$ cat src/rtl/job_arbiter.sv
// -----------------------------------------------------------------------------
// job_arbiter
//
// Round-robin arbiter that lets NREQ requesters share one job engine. Each job
// runs through the sequence IDLE -> START -> WAIT -> DONE -> IDLE:
//   IDLE  : pick the first requesting index at or after the rr pointer
//   START : one-cycle eng_start pulse to the engine, grant and eng_id valid
//   WAIT  : hold grant until eng_done (or, optionally, a timeout)
//   DONE  : one-cycle ack to the owner, with err; rr pointer advances past it
//
// Optional feature macro: JOB_ARBITER_TIMEOUT_EN
//   Defined   : WAIT is bounded to TIMEOUT cycles; a timed-out job ends with
//               err = 1. If eng_done and the timeout coincide, eng_done wins.
//   Undefined : WAIT ends only on eng_done, err is constant 0, TIMEOUT unused.
//
// Parameters
//   NREQ      number of requesters (2..8)
//   TIMEOUT   maximum WAIT cycles before forced completion (>= 2)
//
// Ports
//   clock      in   single clock, all state on the rising edge
//   reset      in   synchronous, active-high reset
//   req        in   [NREQ]   per-requester job request (level, held until ack)
//   grant      out  [NREQ]   one-hot owner of the engine, zero when idle
//   ack        out  [NREQ]   one-cycle completion pulse to the owner
//   err        out           valid with ack; 1 = job ended by timeout
//   eng_start  out           one-cycle start pulse to the engine
//   eng_id     out  [clog2]  index of the current owner (0 when idle)
//   eng_done   in            engine completion pulse, only honoured in WAIT
//
// Outputs are decoded from registered state only, so no input reaches an
// output combinationally.
// -----------------------------------------------------------------------------
module job_arbiter #(
  parameter int NREQ    = 4,
  parameter int TIMEOUT = 64
) (
  input  logic                      clock,
  input  logic                      reset,
  input  logic [NREQ-1:0]           req,
  output logic [NREQ-1:0]           grant,
  output logic [NREQ-1:0]           ack,
  output logic                      err,
  output logic                      eng_start,
  output logic [$clog2(NREQ)-1:0]   eng_id,
  input  logic                      eng_done
);

  localparam int IDW = $clog2(NREQ);

  // Reject illegal configurations at elaboration time.
  if (NREQ < 2 || NREQ > 8 || TIMEOUT < 2) begin : g_param_check
    $error("job_arbiter: NREQ must be 2..8 and TIMEOUT >= 2");
  end

  typedef enum logic [1:0] {
    IDLE  = 2'd0,
    START = 2'd1,
    WAIT  = 2'd2,
    DONE  = 2'd3
  } state_t;

  state_t           state;
  state_t           state_nxt;
  logic [IDW-1:0]   owner;
  logic [IDW-1:0]   rr_ptr;
  logic [NREQ-1:0]  owner_oh;
  logic             sel_valid;
  logic [IDW-1:0]   sel_idx;
  logic             timeout_hit;
  logic             job_err;

  // Index that sits 'off' places after 'base', wrapping modulo NREQ. Works for
  // NREQ values that are not a power of two.
  function automatic logic [IDW-1:0] rot_idx(input logic [IDW-1:0] base,
                                             input int             off);
    int sum;
    sum = int'(base) + off;
    if (sum >= NREQ) sum = sum - NREQ;
    return IDW'(sum);
  endfunction

  // Round-robin search: scanning from the farthest offset down to the pointer
  // lets the nearest requester (first at or after rr_ptr) win.
  // NOTE: every combinational output gets a default before any branch so that
  // no path leaves it unassigned; otherwise a latch would be inferred.
  always_comb begin
    sel_valid = 1'b0;
    sel_idx   = '0;
    for (int i = NREQ - 1; i >= 0; i--) begin
      if (req[rot_idx(rr_ptr, i)]) begin
        sel_valid = 1'b1;
        sel_idx   = rot_idx(rr_ptr, i);
      end
    end
  end

  assign owner_oh = NREQ'(1) << owner;

  // ---------------------------------------------------------------------------
  // FSM: state register
  // NOTE: reset is sampled on the clock edge (synchronous), and sequential
  // state uses non-blocking assignment so every register updates from the
  // pre-edge values regardless of block ordering.
  // ---------------------------------------------------------------------------
  always_ff @(posedge clock) begin
    if (reset) state <= IDLE;
    else       state <= state_nxt;
  end

  // ---------------------------------------------------------------------------
  // FSM: next-state logic. eng_done is only looked at in WAIT, so stray pulses
  // elsewhere have no effect.
  // ---------------------------------------------------------------------------
  always_comb begin
    state_nxt = state;
    case (state)
      IDLE:  if (sel_valid) state_nxt = START;
      START: state_nxt = WAIT;
      WAIT:  if (eng_done || timeout_hit) state_nxt = DONE;
      DONE:  state_nxt = IDLE;
    endcase
  end

  // ---------------------------------------------------------------------------
  // FSM: output decode (state + owner registers only)
  // ---------------------------------------------------------------------------
  always_comb begin
    grant     = '0;
    ack       = '0;
    err       = 1'b0;
    eng_start = 1'b0;
    eng_id    = '0;
    case (state)
      IDLE: ;
      START: begin
        grant     = owner_oh;
        eng_start = 1'b1;
        eng_id    = owner;
      end
      WAIT: begin
        grant  = owner_oh;
        eng_id = owner;
      end
      DONE: begin
        grant  = owner_oh;
        ack    = owner_oh;
        err    = job_err;
        eng_id = owner;
      end
    endcase
  end

  // ---------------------------------------------------------------------------
  // Owner and round-robin pointer. Owner is latched once per job in IDLE, so a
  // requester dropping req mid-job does not disturb the running job.
  // ---------------------------------------------------------------------------
  always_ff @(posedge clock) begin
    if (reset) begin
      owner  <= '0;
      rr_ptr <= '0;
    end else begin
      if (state == IDLE && sel_valid) owner <= sel_idx;
      if (state == DONE) begin
        rr_ptr <= (owner == IDW'(NREQ - 1)) ? '0 : owner + 1'b1;
      end
    end
  end

`ifdef JOB_ARBITER_TIMEOUT_EN
  // ---------------------------------------------------------------------------
  // WAIT timeout. The counter is cleared in START so it reads 0 on the first
  // WAIT cycle; reaching TIMEOUT-1 ends the job after TIMEOUT WAIT cycles.
  // ---------------------------------------------------------------------------
  localparam int CW = $clog2(TIMEOUT + 1);

  logic [CW-1:0] wait_cnt;
  logic          err_q;

  assign timeout_hit = (wait_cnt == CW'(TIMEOUT - 1));

  always_ff @(posedge clock) begin
    if (reset) begin
      wait_cnt <= '0;
      err_q    <= 1'b0;
    end else begin
      if (state == START) begin
        wait_cnt <= '0;
      end else if (state == WAIT && !eng_done && !timeout_hit) begin
        wait_cnt <= wait_cnt + 1'b1;
      end
      // Refreshed every WAIT cycle; the value from the final WAIT cycle is the
      // one presented in DONE. eng_done takes precedence over the timeout.
      if (state == WAIT) err_q <= timeout_hit && !eng_done;
    end
  end

  assign job_err = err_q;
`else
  assign timeout_hit = 1'b0;
  assign job_err     = 1'b0;
`endif

endmodule

$ cat config.mk
export PLATFORM = asap7
export DESIGN_NAME = job_arbiter
export DESIGN_NICKNAME = d
export VERILOG_FILES = /design/src/rtl/job_arbiter.sv
export SDC_FILE = /design/constraint.sdc
export NUM_CORES = 1
export LEC_CHECK = 0
export BUFFER_PORTS_ARGS = -buffer_cell BUFx2_ASAP7_75t_R
export CAP_MARGIN = 10
export CORE_AREA = 2 2 6.1 6.3
export CORNER = WC
export DETAILED_ROUTE_END_ITERATION = 6
export DIE_AREA = 0 0 8.1 8.3
export GPL_TIMING_DRIVEN = 0
export HOLD_SLACK_MARGIN = 5.0
export PLACE_DENSITY = 0.69
export SYNTH_ARGS = -nofsm -noshare
export SYNTH_HDL_FRONTEND = slang
export SYNTH_SLANG_ARGS = --single-unit
$ cat constraint.sdc
# times in ps, capacitances in fF
create_clock -name clock -period 350 [get_ports clock]
set_clock_uncertainty 20 [all_clocks]
set_input_delay 52.5 -clock clock [delete_from_list [all_inputs] [get_ports clock]]
set_output_delay 52.5 -clock clock [all_outputs]
set_load 0.5 [all_outputs]
==> results.sh, run 1 <==
export IMPL_final_antenna_net_count=0
export IMPL_peakVddDrop_v=0.00176
export IMPL_p_leak_nw=129
export IMPL_wl_m2_um=52
export IMPL_globalplace_congestion=0.485
export IMPL_fin_nets=97
export IMPL_dr_wl_m3_um=68
export IMPL_grt_pass1_vias=587
export IMPL_ff_latch_area_um2=1.75
export IMPL_reg2reg_slack_ps=27
export IMPL_viasPerCell=4.89
export IMPL_yosys_warnings=1
export IMPL_fmax_mhz=2720
export IMPL_grt_usage=0.0282
export IMPL_synth_avg_cell_area_um2=0.109
export IMPL_rsz0062_at_grt="true"
export IMPL_synth_top_cell_area_share=0.259
export IMPL_path_clk_slew_ps=21
export IMPL_cts_buffer_depth=2
export IMPL_num_io_pins=19
export IMPL_hold_start="reset"
export IMPL_outcome="complete, but fails checks"
export IMPL_ys_ff_latch=6
export IMPL_synth_cell_types=18
export IMPL_via_count=577
export IMPL_reg2regPathDepth=5
export IMPL_syn_inst=62
export IMPL_tightest_slew_ps=76.3
export IMPL_drive_above_1_share=0.523
export IMPL_grt_pass1_wl_um=240
export IMPL_end_kind="output pin"
export IMPL_m4_length_um=12
export IMPL_num_rows=15
export IMPL_die_area_um2=67.2
export IMPL_rr_startpoint="state[1]$_SDFFE_PP0P_"
export IMPL_coreArea_um2=16.2
export IMPL_whs_ps=24.3
export IMPL_dp_slack_ps=31.0
export IMPL_place_inst=109
export IMPL_die_h_um=8.30
export IMPL_fin_cells=118
export IMPL_drt_iter0_markers=46
export IMPL_min_path_type="in2reg"
export IMPL_placed_area_um2=8.88
export IMPL_holdPathEnd="rr_ptr[0]$_SDFFE_PP0P_"
export IMPL_syn_cell_area_um2=6.77
export IMPL_route_detailed_drc=0
export IMPL_power_density_mw_per_mm2=6130
export IMPL_power_uw=60.0
export IMPL_holdPathStages=3
export IMPL_initial_core_util=0.418
export IMPL_synthTopCellsByArea="DFFHQNx1, AND2x2, AND3x1, NOR2x1, AO21x1"
export IMPL_grt_max_degree=11
export IMPL_tritoncts="done"
export IMPL_startpoint_type="flip-flop"
export IMPL_maxCapViolCount=0
export IMPL_drv_slew=0
export IMPL_multi_input_area_um2=4.20
export IMPL_htreeDepth=1
export IMPL_dpl_hpwl_um=120
export IMPL_finalHoldViolCount=0
export IMPL_violations="setup timing"
export IMPL_r2r_end="owner[0]$_SDFFE_PP0P_"
export IMPL_die_x_um=8.10
export IMPL_gr_total_overflow=0
export IMPL_critPathMaxFanout=4
export IMPL_first_pass_iters=2
export IMPL_slew_headroom=0.762
export IMPL_period_needed_ps=368
export IMPL_ys_seq_area_frac=0.259
export IMPL_post_route_period_util=1.05
export IMPL_finalSetupTns_ps=-74.3
export IMPL_clock_latency_ps=53
export IMPL_routedWlPerCell_um=1.23
export IMPL_totalWireLength_um=145
export IMPL_synth_top_area_cell="DFFHQNx1"
export IMPL_io_buffers=17
export IMPL_syn2layout_area_growth_pct=44.6
export IMPL_filler_cell_count=94
export IMPL_setup_violations=7
export IMPL_clock_sinks=6
export IMPL_root_buffer="BUFx2"
export IMPL_path_class="reg2out"
export IMPL_antenna_cells=0
export IMPL_worst_slack_ps=-17.6
export IMPL_post_route_util=0.605
export IMPL_required_ps=278
export IMPL_stdcell_area_um2=9.78
export IMPL_syn_nets=69
export IMPL_arrival_ps=295
export IMPL_cts_buffers=3
-- placed cells by master, fill, tap and decap left out, drive strengths merged, types with 2 or more instances in the layout --
cell type / netlist / final
NOR2: 6 / 6
OR4: 3 / 3
BUF: 6 / 32
OA21: 4 / 4
AND2: 6 / 6
INV: 8 / 8
AND3: 6 / 6
DFFHQN: 6 / 6
NAND2: 4 / 4
AO21: 5 / 5
AOI221: 2 / 2
OA211: 2 / 2
-- routing by layer --
metal / vias to the layer above / GRT usage / part of all wire
M5: 0 / 0.0112 / 0.083
M4: 14 / 0.0216 / 0.083
M1: 255 / - / -
M3: 30 / 0.0557 / 0.47
M2: 278 / 0.0498 / 0.36
M6: 0 / 0 / 0
M7: - / 0 / 0
-- synth_stat cells --
library cell  n
AND2x2        6
AND3x1        6
AO21x1        5
AOI21x1       1
AOI221x1      2
BUFx2         3
BUFx3         2
BUFx6f        1
DFFHQNx1      6
INVx1         8
NAND2x1       4
NOR2x1        6
OA211x2       2
OA21x2        4
OR3x1         1
OR4x1         3
TIELOx1       1
XNOR2x2       1
-- timing repair --
item,4_1_cts,5_1_grt
setup buffers,5,0
resized for setup,6,1
pin swaps,2,0
endpoints found under the hold margin,2,0
hold buffers,1,0
endpoints found under the setup margin,5,9
cloned,0,0
-- logic make-up after synthesis --
family / count (synthesis) / synth area share
xor+xnor: 1 / 0.0237
buf+inv: 14 / 0.131
compound gates: 14 / 0.237
simple gates: 26 / 0.343
other cells: 1 / 0.00647
flops: 6 / 0.259
-- worst max-delay path: stages (launching register included) --
cell and delay, ps:
DFFHQNx1 104, BUFx3 45, OR4x1 54, INVx1 15, BUFx3 23
-- cell type report --
| type | instances | share of cell area |
|---|---|---|
| multi-input cells | 41 | 0.429 |
| flip-flops and latches | 6 | 0.179 |
| repair buffers | 23 | 0.179 |
| well taps | 30 | 0.0894 |
| plain buffers | 6 | 0.0611 |
| inverters | 8 | 0.0358 |
| clock buffers | 3 | 0.0224 |
| tie cells | 1 | 0.00447 |
-- how the worst max path moves through the flow --
stage                                 end  cells after the start                  start
finish                             ack[3]                      4  state[1]$_SDFFE_PP0P_
global placement                   ack[2]                      4  state[1]$_SDFFE_PP0P_
floorplan           owner[0]$_SDFFE_PP0P_                      4  state[1]$_SDFFE_PP0P_
global route                       ack[3]                      4  state[1]$_SDFFE_PP0P_
CTS                                ack[3]                      4  state[1]$_SDFFE_PP0P_
detailed placement                 ack[2]                      4  state[1]$_SDFFE_PP0P_
-- report_power, final --
group | internal, mW | leakage (nW) | switching [mW]
Clock | 0.00676 | 2.83 | 0.00570
Sequential | 0.0190 | 16.4 | 0.00116
Combinational | 0.0152 | 110 | 0.0119
Total | 0.0410 | 129 | 0.0188
-- flip-flops by register name, indices dropped and copies added (netlist names) --
register and cells:
owner 2, rr_ptr 2, state 2
(Power assumes the default switching activity.)
==> run 2, diff against run 1 <==
- CTS_BUF_LIST: unset -> BUFx4_ASAP7_75t_R
- PLACE_DENSITY: 0.69 -> 0.65
==> results.sh, run 2 (synthesis results as in run 1) <==
export IMPL_grt_pass1_vias=569
export IMPL_syn2layout_area_growth_pct=46.1
export IMPL_drv_slew=0
export IMPL_pwr_share_seq=0.310
export IMPL_stdcell_area_um2=9.89
export IMPL_p_sw_uw=18.8
export IMPL_fin_nets=97
export IMPL_dr_wl_m3_um=63
export IMPL_crit_slowest_cell="DFFHQNx1"
export IMPL_path_cells="BUFx6f, AND2x2, OR3x1, INVx1, BUFx2"
export IMPL_dpl_hpwl_um=117
export IMPL_violations="setup timing"
export IMPL_reg_top3="owner x2, rr_ptr x2, state x2"
export IMPL_pwr_share_clk=0.273
export IMPL_viasPerCell=4.92
export IMPL_num_io_pins=19
export IMPL_coreArea_um2=16.2
export IMPL_maxCapViolCount=0
export IMPL_cts_buffer_depth=2
export IMPL_root_buffer="BUFx4"
export IMPL_post_route_util=0.611
export IMPL_placed_area_um2=8.88
export IMPL_place_inst=109
export IMPL_gr_total_overflow=0
export IMPL_m4_length_um=15
export IMPL_critPathMaxFanout=5
export IMPL_wl_m2_um=57
export IMPL_grt_pass1_wl_um=242
export IMPL_peakVddDrop_v=0.00207
export IMPL_min_path_type="in2reg"
export IMPL_final_antenna_net_count=0
export IMPL_finalSetupTns_ps=-139
export IMPL_period_needed_ps=376
export IMPL_drive_above_1_share=0.534
export IMPL_path_clk_slew_ps=17
export IMPL_rsz0062_at_grt="true"
export IMPL_pwr_share_comb=0.416
export IMPL_tritoncts="done"
export IMPL_clock_latency_ps=64
export IMPL_final_common_cell="BUFx2"
export IMPL_outcome="complete, but fails checks"
export IMPL_routedWlPerCell_um=1.22
export IMPL_arrival_ps=304
export IMPL_dp_slack_ps=31.3
export IMPL_die_area_um2=67.2
export IMPL_worst_slack_ps=-26.3
export IMPL_num_rows=15
export IMPL_die_x_um=8.10
export IMPL_path_class="reg2out"
export IMPL_setup_violations=9
export IMPL_grt_max_degree=11
export IMPL_post_route_period_util=1.08
export IMPL_startpoint_type="flip-flop"
export IMPL_die_h_um=8.30
export IMPL_io_buffers=17
export IMPL_final_cell_mix="BUFx2, INVx1, BUFx3"
export IMPL_totalWireLength_um=144
export IMPL_drt_iter0_markers=54
export IMPL_p_sw_frac=0.290
export IMPL_antenna_cells=0
export IMPL_fmax_mhz=2660
export IMPL_via_count=581
export IMPL_htreeDepth=1
export IMPL_grt_usage=0.0281
export IMPL_p_leak_nw=133
export IMPL_cts_buffers=3
export IMPL_tightest_slew_ps=69.4
export IMPL_required_ps=278
export IMPL_initial_core_util=0.418
export IMPL_end_kind="output pin"
export IMPL_whs_ps=11.9
export IMPL_power_density_mw_per_mm2=6570
export IMPL_cp_slowest_stage_delay_ps=79
export IMPL_route_detailed_drc=0
export IMPL_power_uw=64.9
export IMPL_fin_cells=118
export IMPL_internal_power_uw=45.9
export IMPL_slew_headroom=0.783
export IMPL_finalHoldViolCount=0
export IMPL_first_pass_iters=3
export IMPL_globalplace_congestion=0.482
export IMPL_clock_sinks=6
run 2: cell count changes in the layout (fill, tap and decap cells not counted):
| cell | delta |
|---|---|
| AND2x4 | -1 |
| NAND2x1 | -1 |
| NAND2x2 | +1 |
| BUFx4 | +3 |
| BUFx3 | +1 |
| BUFx2 | -4 |
| AND2x2 | +1 |
run 2: path summary, 6_finish.rpt:
check / startpoint / end / cells after the start / slack [ps]
worst max-delay path: state[0]$_SDFFE_PP0P_ / grant[3] / 5 / -26
worst min-delay path: reset / rr_ptr[0]$_SDFFE_PP0P_ / 3 / 12
worst max register to register: rr_ptr[1]$_SDFFE_PP0P_ / owner[0]$_SDFFE_PP0P_ / 5 / 44
worst min register to register: owner[1]$_SDFFE_PP0P_ / owner[1]$_SDFFE_PP0P_ / 2 / 99
run 2: timing repair:
action | CTS | global route
setup endpoints to repair | 9 | 11
setup buffers | 4 | 1
pin swaps | 0 | 1
endpoints found under the hold margin | 2 | 0
gates resized for setup | 5 | 3
hold buffers | 1 | 0
run 2: layout make-up:
class / instances / area (um^2)
fill: 107 / 6.30
multi-input combinational: 41 / 4.20
timing repair buffer: 23 / 1.76
sequential: 6 / 1.75
tap: 30 / 0.875
buffer: 6 / 0.598
inverter: 8 / 0.350
clock buffer: 3 / 0.306
tie: 1 / 0.0437
run 2: power by group through the flow:
stage | registers (mW) | logic, mW | clock network (mW)
global route | 0.0202 | 0.0285 | 0.0186
finish | 0.0201 | 0.0270 | 0.0177
floorplan | 0.0205 | 0.0184 | 0
CTS | 0.0201 | 0.0266 | 0.0180
detailed placement | 0.0206 | 0.0238 | 0
global placement | 0.0206 | 0.0237 | 0
run 2: critical path: cells and delay by family (launching register included):
| kind | cells | cell delay [ps] |
|---|---|---|
| buf+inv | 3 | 74 |
| simple gates | 2 | 86 |
| flops | 1 | 79 |
run 2: per-layer routing:
metal	track usage	vias to the layer above	part of all wire
M6	0	0	0
M3	0.0501	37	0.44
M1	-	255	-
M5	0.0137	0	0.063
M2	0.0580	278	0.40
M4	0.0162	11	0.10
M7	0	-	0
==> run 3, diff against run 2 <==
- MAX_ROUTING_LAYER: unset -> M5
==> results.sh, run 3 (synthesis results as in run 1) <==
export IMPL_grt_max_degree=11
export IMPL_tritoncts="done"
export IMPL_violations="setup timing"
export IMPL_min_path_type="in2reg"
export IMPL_path_class="reg2out"
export IMPL_cts_buffer_depth=2
export IMPL_path_clk_slew_ps=18
export IMPL_startpoint_type="flip-flop"
export IMPL_syn2layout_area_growth_pct=46.1
export IMPL_via_count=580
export IMPL_slew_headroom=0.781
export IMPL_tightest_slew_ps=70.2
export IMPL_initial_core_util=0.418
export IMPL_rsz0062_at_grt="true"
export IMPL_num_rows=15
export IMPL_clock_sinks=6
export IMPL_totalWireLength_um=145
export IMPL_reg_top3="owner x2, rr_ptr x2, state x2"
export IMPL_p_leak_nw=133
export IMPL_filler_cell_count=107
export IMPL_root_buffer="BUFx4"
export IMPL_globalplace_congestion=0.531
export IMPL_required_ps=278
export IMPL_route_detailed_drc=0
export IMPL_drive_above_1_share=0.534
export IMPL_die_x_um=8.10
export IMPL_drv_slew=0
export IMPL_io_buffers=17
export IMPL_routedWlPerCell_um=1.23
export IMPL_maxCapViolCount=0
export IMPL_first_pass_iters=3
export IMPL_coreArea_um2=16.2
export IMPL_peakVddDrop_v=0.00207
export IMPL_fin_nets=97
export IMPL_finalSetupTns_ps=-143
export IMPL_internal_power_uw=45.9
export IMPL_p_sw_uw=18.9
export IMPL_grt_pass1_vias=579
export IMPL_drt_iter0_markers=51
export IMPL_arrival_ps=304
export IMPL_worst_slack_ps=-26.5
export IMPL_dp_slack_ps=31.3
export IMPL_dpl_hpwl_um=117
export IMPL_final_common_cell="BUFx2"
export IMPL_pwr_share_comb=0.416
export IMPL_grt_usage=0.0366
export IMPL_clock_latency_ps=64
export IMPL_power_density_mw_per_mm2=6570
export IMPL_die_h_um=8.30
export IMPL_outcome="complete, but fails checks"
export IMPL_period_needed_ps=377
export IMPL_num_io_pins=19
export IMPL_place_inst=109
export IMPL_final_antenna_net_count=0
export IMPL_fmax_mhz=2660
export IMPL_cts_buffers=3
export IMPL_placed_area_um2=8.88
export IMPL_pwr_share_seq=0.310
export IMPL_fin_cells=118
export IMPL_gr_total_overflow=0
export IMPL_end_kind="output pin"
export IMPL_setup_violations=9
export IMPL_pwr_share_clk=0.274
export IMPL_stdcell_area_um2=9.89
export IMPL_antenna_cells=0
export IMPL_viasPerCell=4.92
export IMPL_post_route_period_util=1.08
export IMPL_finalHoldViolCount=0
export IMPL_htreeDepth=1
export IMPL_critPathMaxFanout=4
export IMPL_grt_pass1_wl_um=238
export IMPL_die_area_um2=67.2
export IMPL_p_sw_frac=0.291
export IMPL_final_cell_mix="BUFx2, INVx1, BUFx3"
==> run 3: cell counts in the layout (fill, tap and decap cells not counted) <==
No cell type changed its count.
==> run 3: power by group through the flow <==
| stage | clock network [mW] | logic, mW | registers [mW] |
|---|---|---|---|
| CTS | 0.0180 | 0.0266 | 0.0201 |
| global placement | 0 | 0.0237 | 0.0206 |
| finish | 0.0178 | 0.0270 | 0.0201 |
| global route | 0.0186 | 0.0285 | 0.0202 |
| detailed placement | 0 | 0.0238 | 0.0206 |
| floorplan | 0 | 0.0184 | 0.0205 |
==> run 3: layer usage <==
layer,wire (um),up-vias,track usage
M1,-,255,-
M5,13,0,0.0187
M6,0,0,-
M2,59,281,0.0580
M7,0,-,-
M4,13,11,0.0162
M3,59,33,0.0464
==> run 3: through the flow <==
| stage | hold WS, ps | power [mW] | utilization |
|---|---|---|---|
| 5_1_grt | 16.5 | 0.0674 | 0.611 |
| 4_1_cts | 12.6 | 0.0647 | 0.601 |
| 6_report | 12.0 | 0.0650 | 0.611 |
| 3_5_place_dp | 59.5 | 0.0444 | 0.549 |
| 2_1_floorplan | 27.4 | 0.0389 | - |
| 3_3_place_gp | 59.7 | 0.0443 | 0.549 |
==> run 3: worst paths after layout <==
check	slack, ps	endpoint	startpoint	depth (start not counted)
setup / recovery	-27	ack[3]	state[1]$_SDFFE_PP0P_	4
hold / removal	12	rr_ptr[0]$_SDFFE_PP0P_	reset	3
setup reg to reg	43	owner[0]$_SDFFE_PP0P_	rr_ptr[1]$_SDFFE_PP0P_	5
hold reg to reg	98	owner[1]$_SDFFE_PP0P_	owner[1]$_SDFFE_PP0P_	2
==> run 3: area by class of cell <==
class / instances / area, um^2 / area share
clock buffer: 3 / 0.306 / 0.0310
tap: 30 / 0.875 / 0.0885
inverter: 8 / 0.350 / 0.0354
timing repair buffer: 23 / 1.76 / 0.178
sequential: 6 / 1.75 / 0.177
multi-input combinational: 41 / 4.20 / 0.425
buffer: 6 / 0.598 / 0.0605
tie: 1 / 0.0437 / 0.00442
==> run 3: timing repair <==
| action | 4_1_cts | 5_1_grt |
|---|---|---|
| endpoints found under the hold margin | 2 | 0 |
| gates resized for setup | 5 | 3 |
| pin swaps | 0 | 1 |
| setup endpoints to repair | 9 | 11 |
| setup buffers | 4 | 1 |
| hold buffers | 1 | 0 |
==> run 3: worst max-delay path: stages (launching register included) <==
cell and delay, ps:
DFFHQNx1 100, BUFx3 46, OR4x1 55, INVx1 15, BUFx3 23
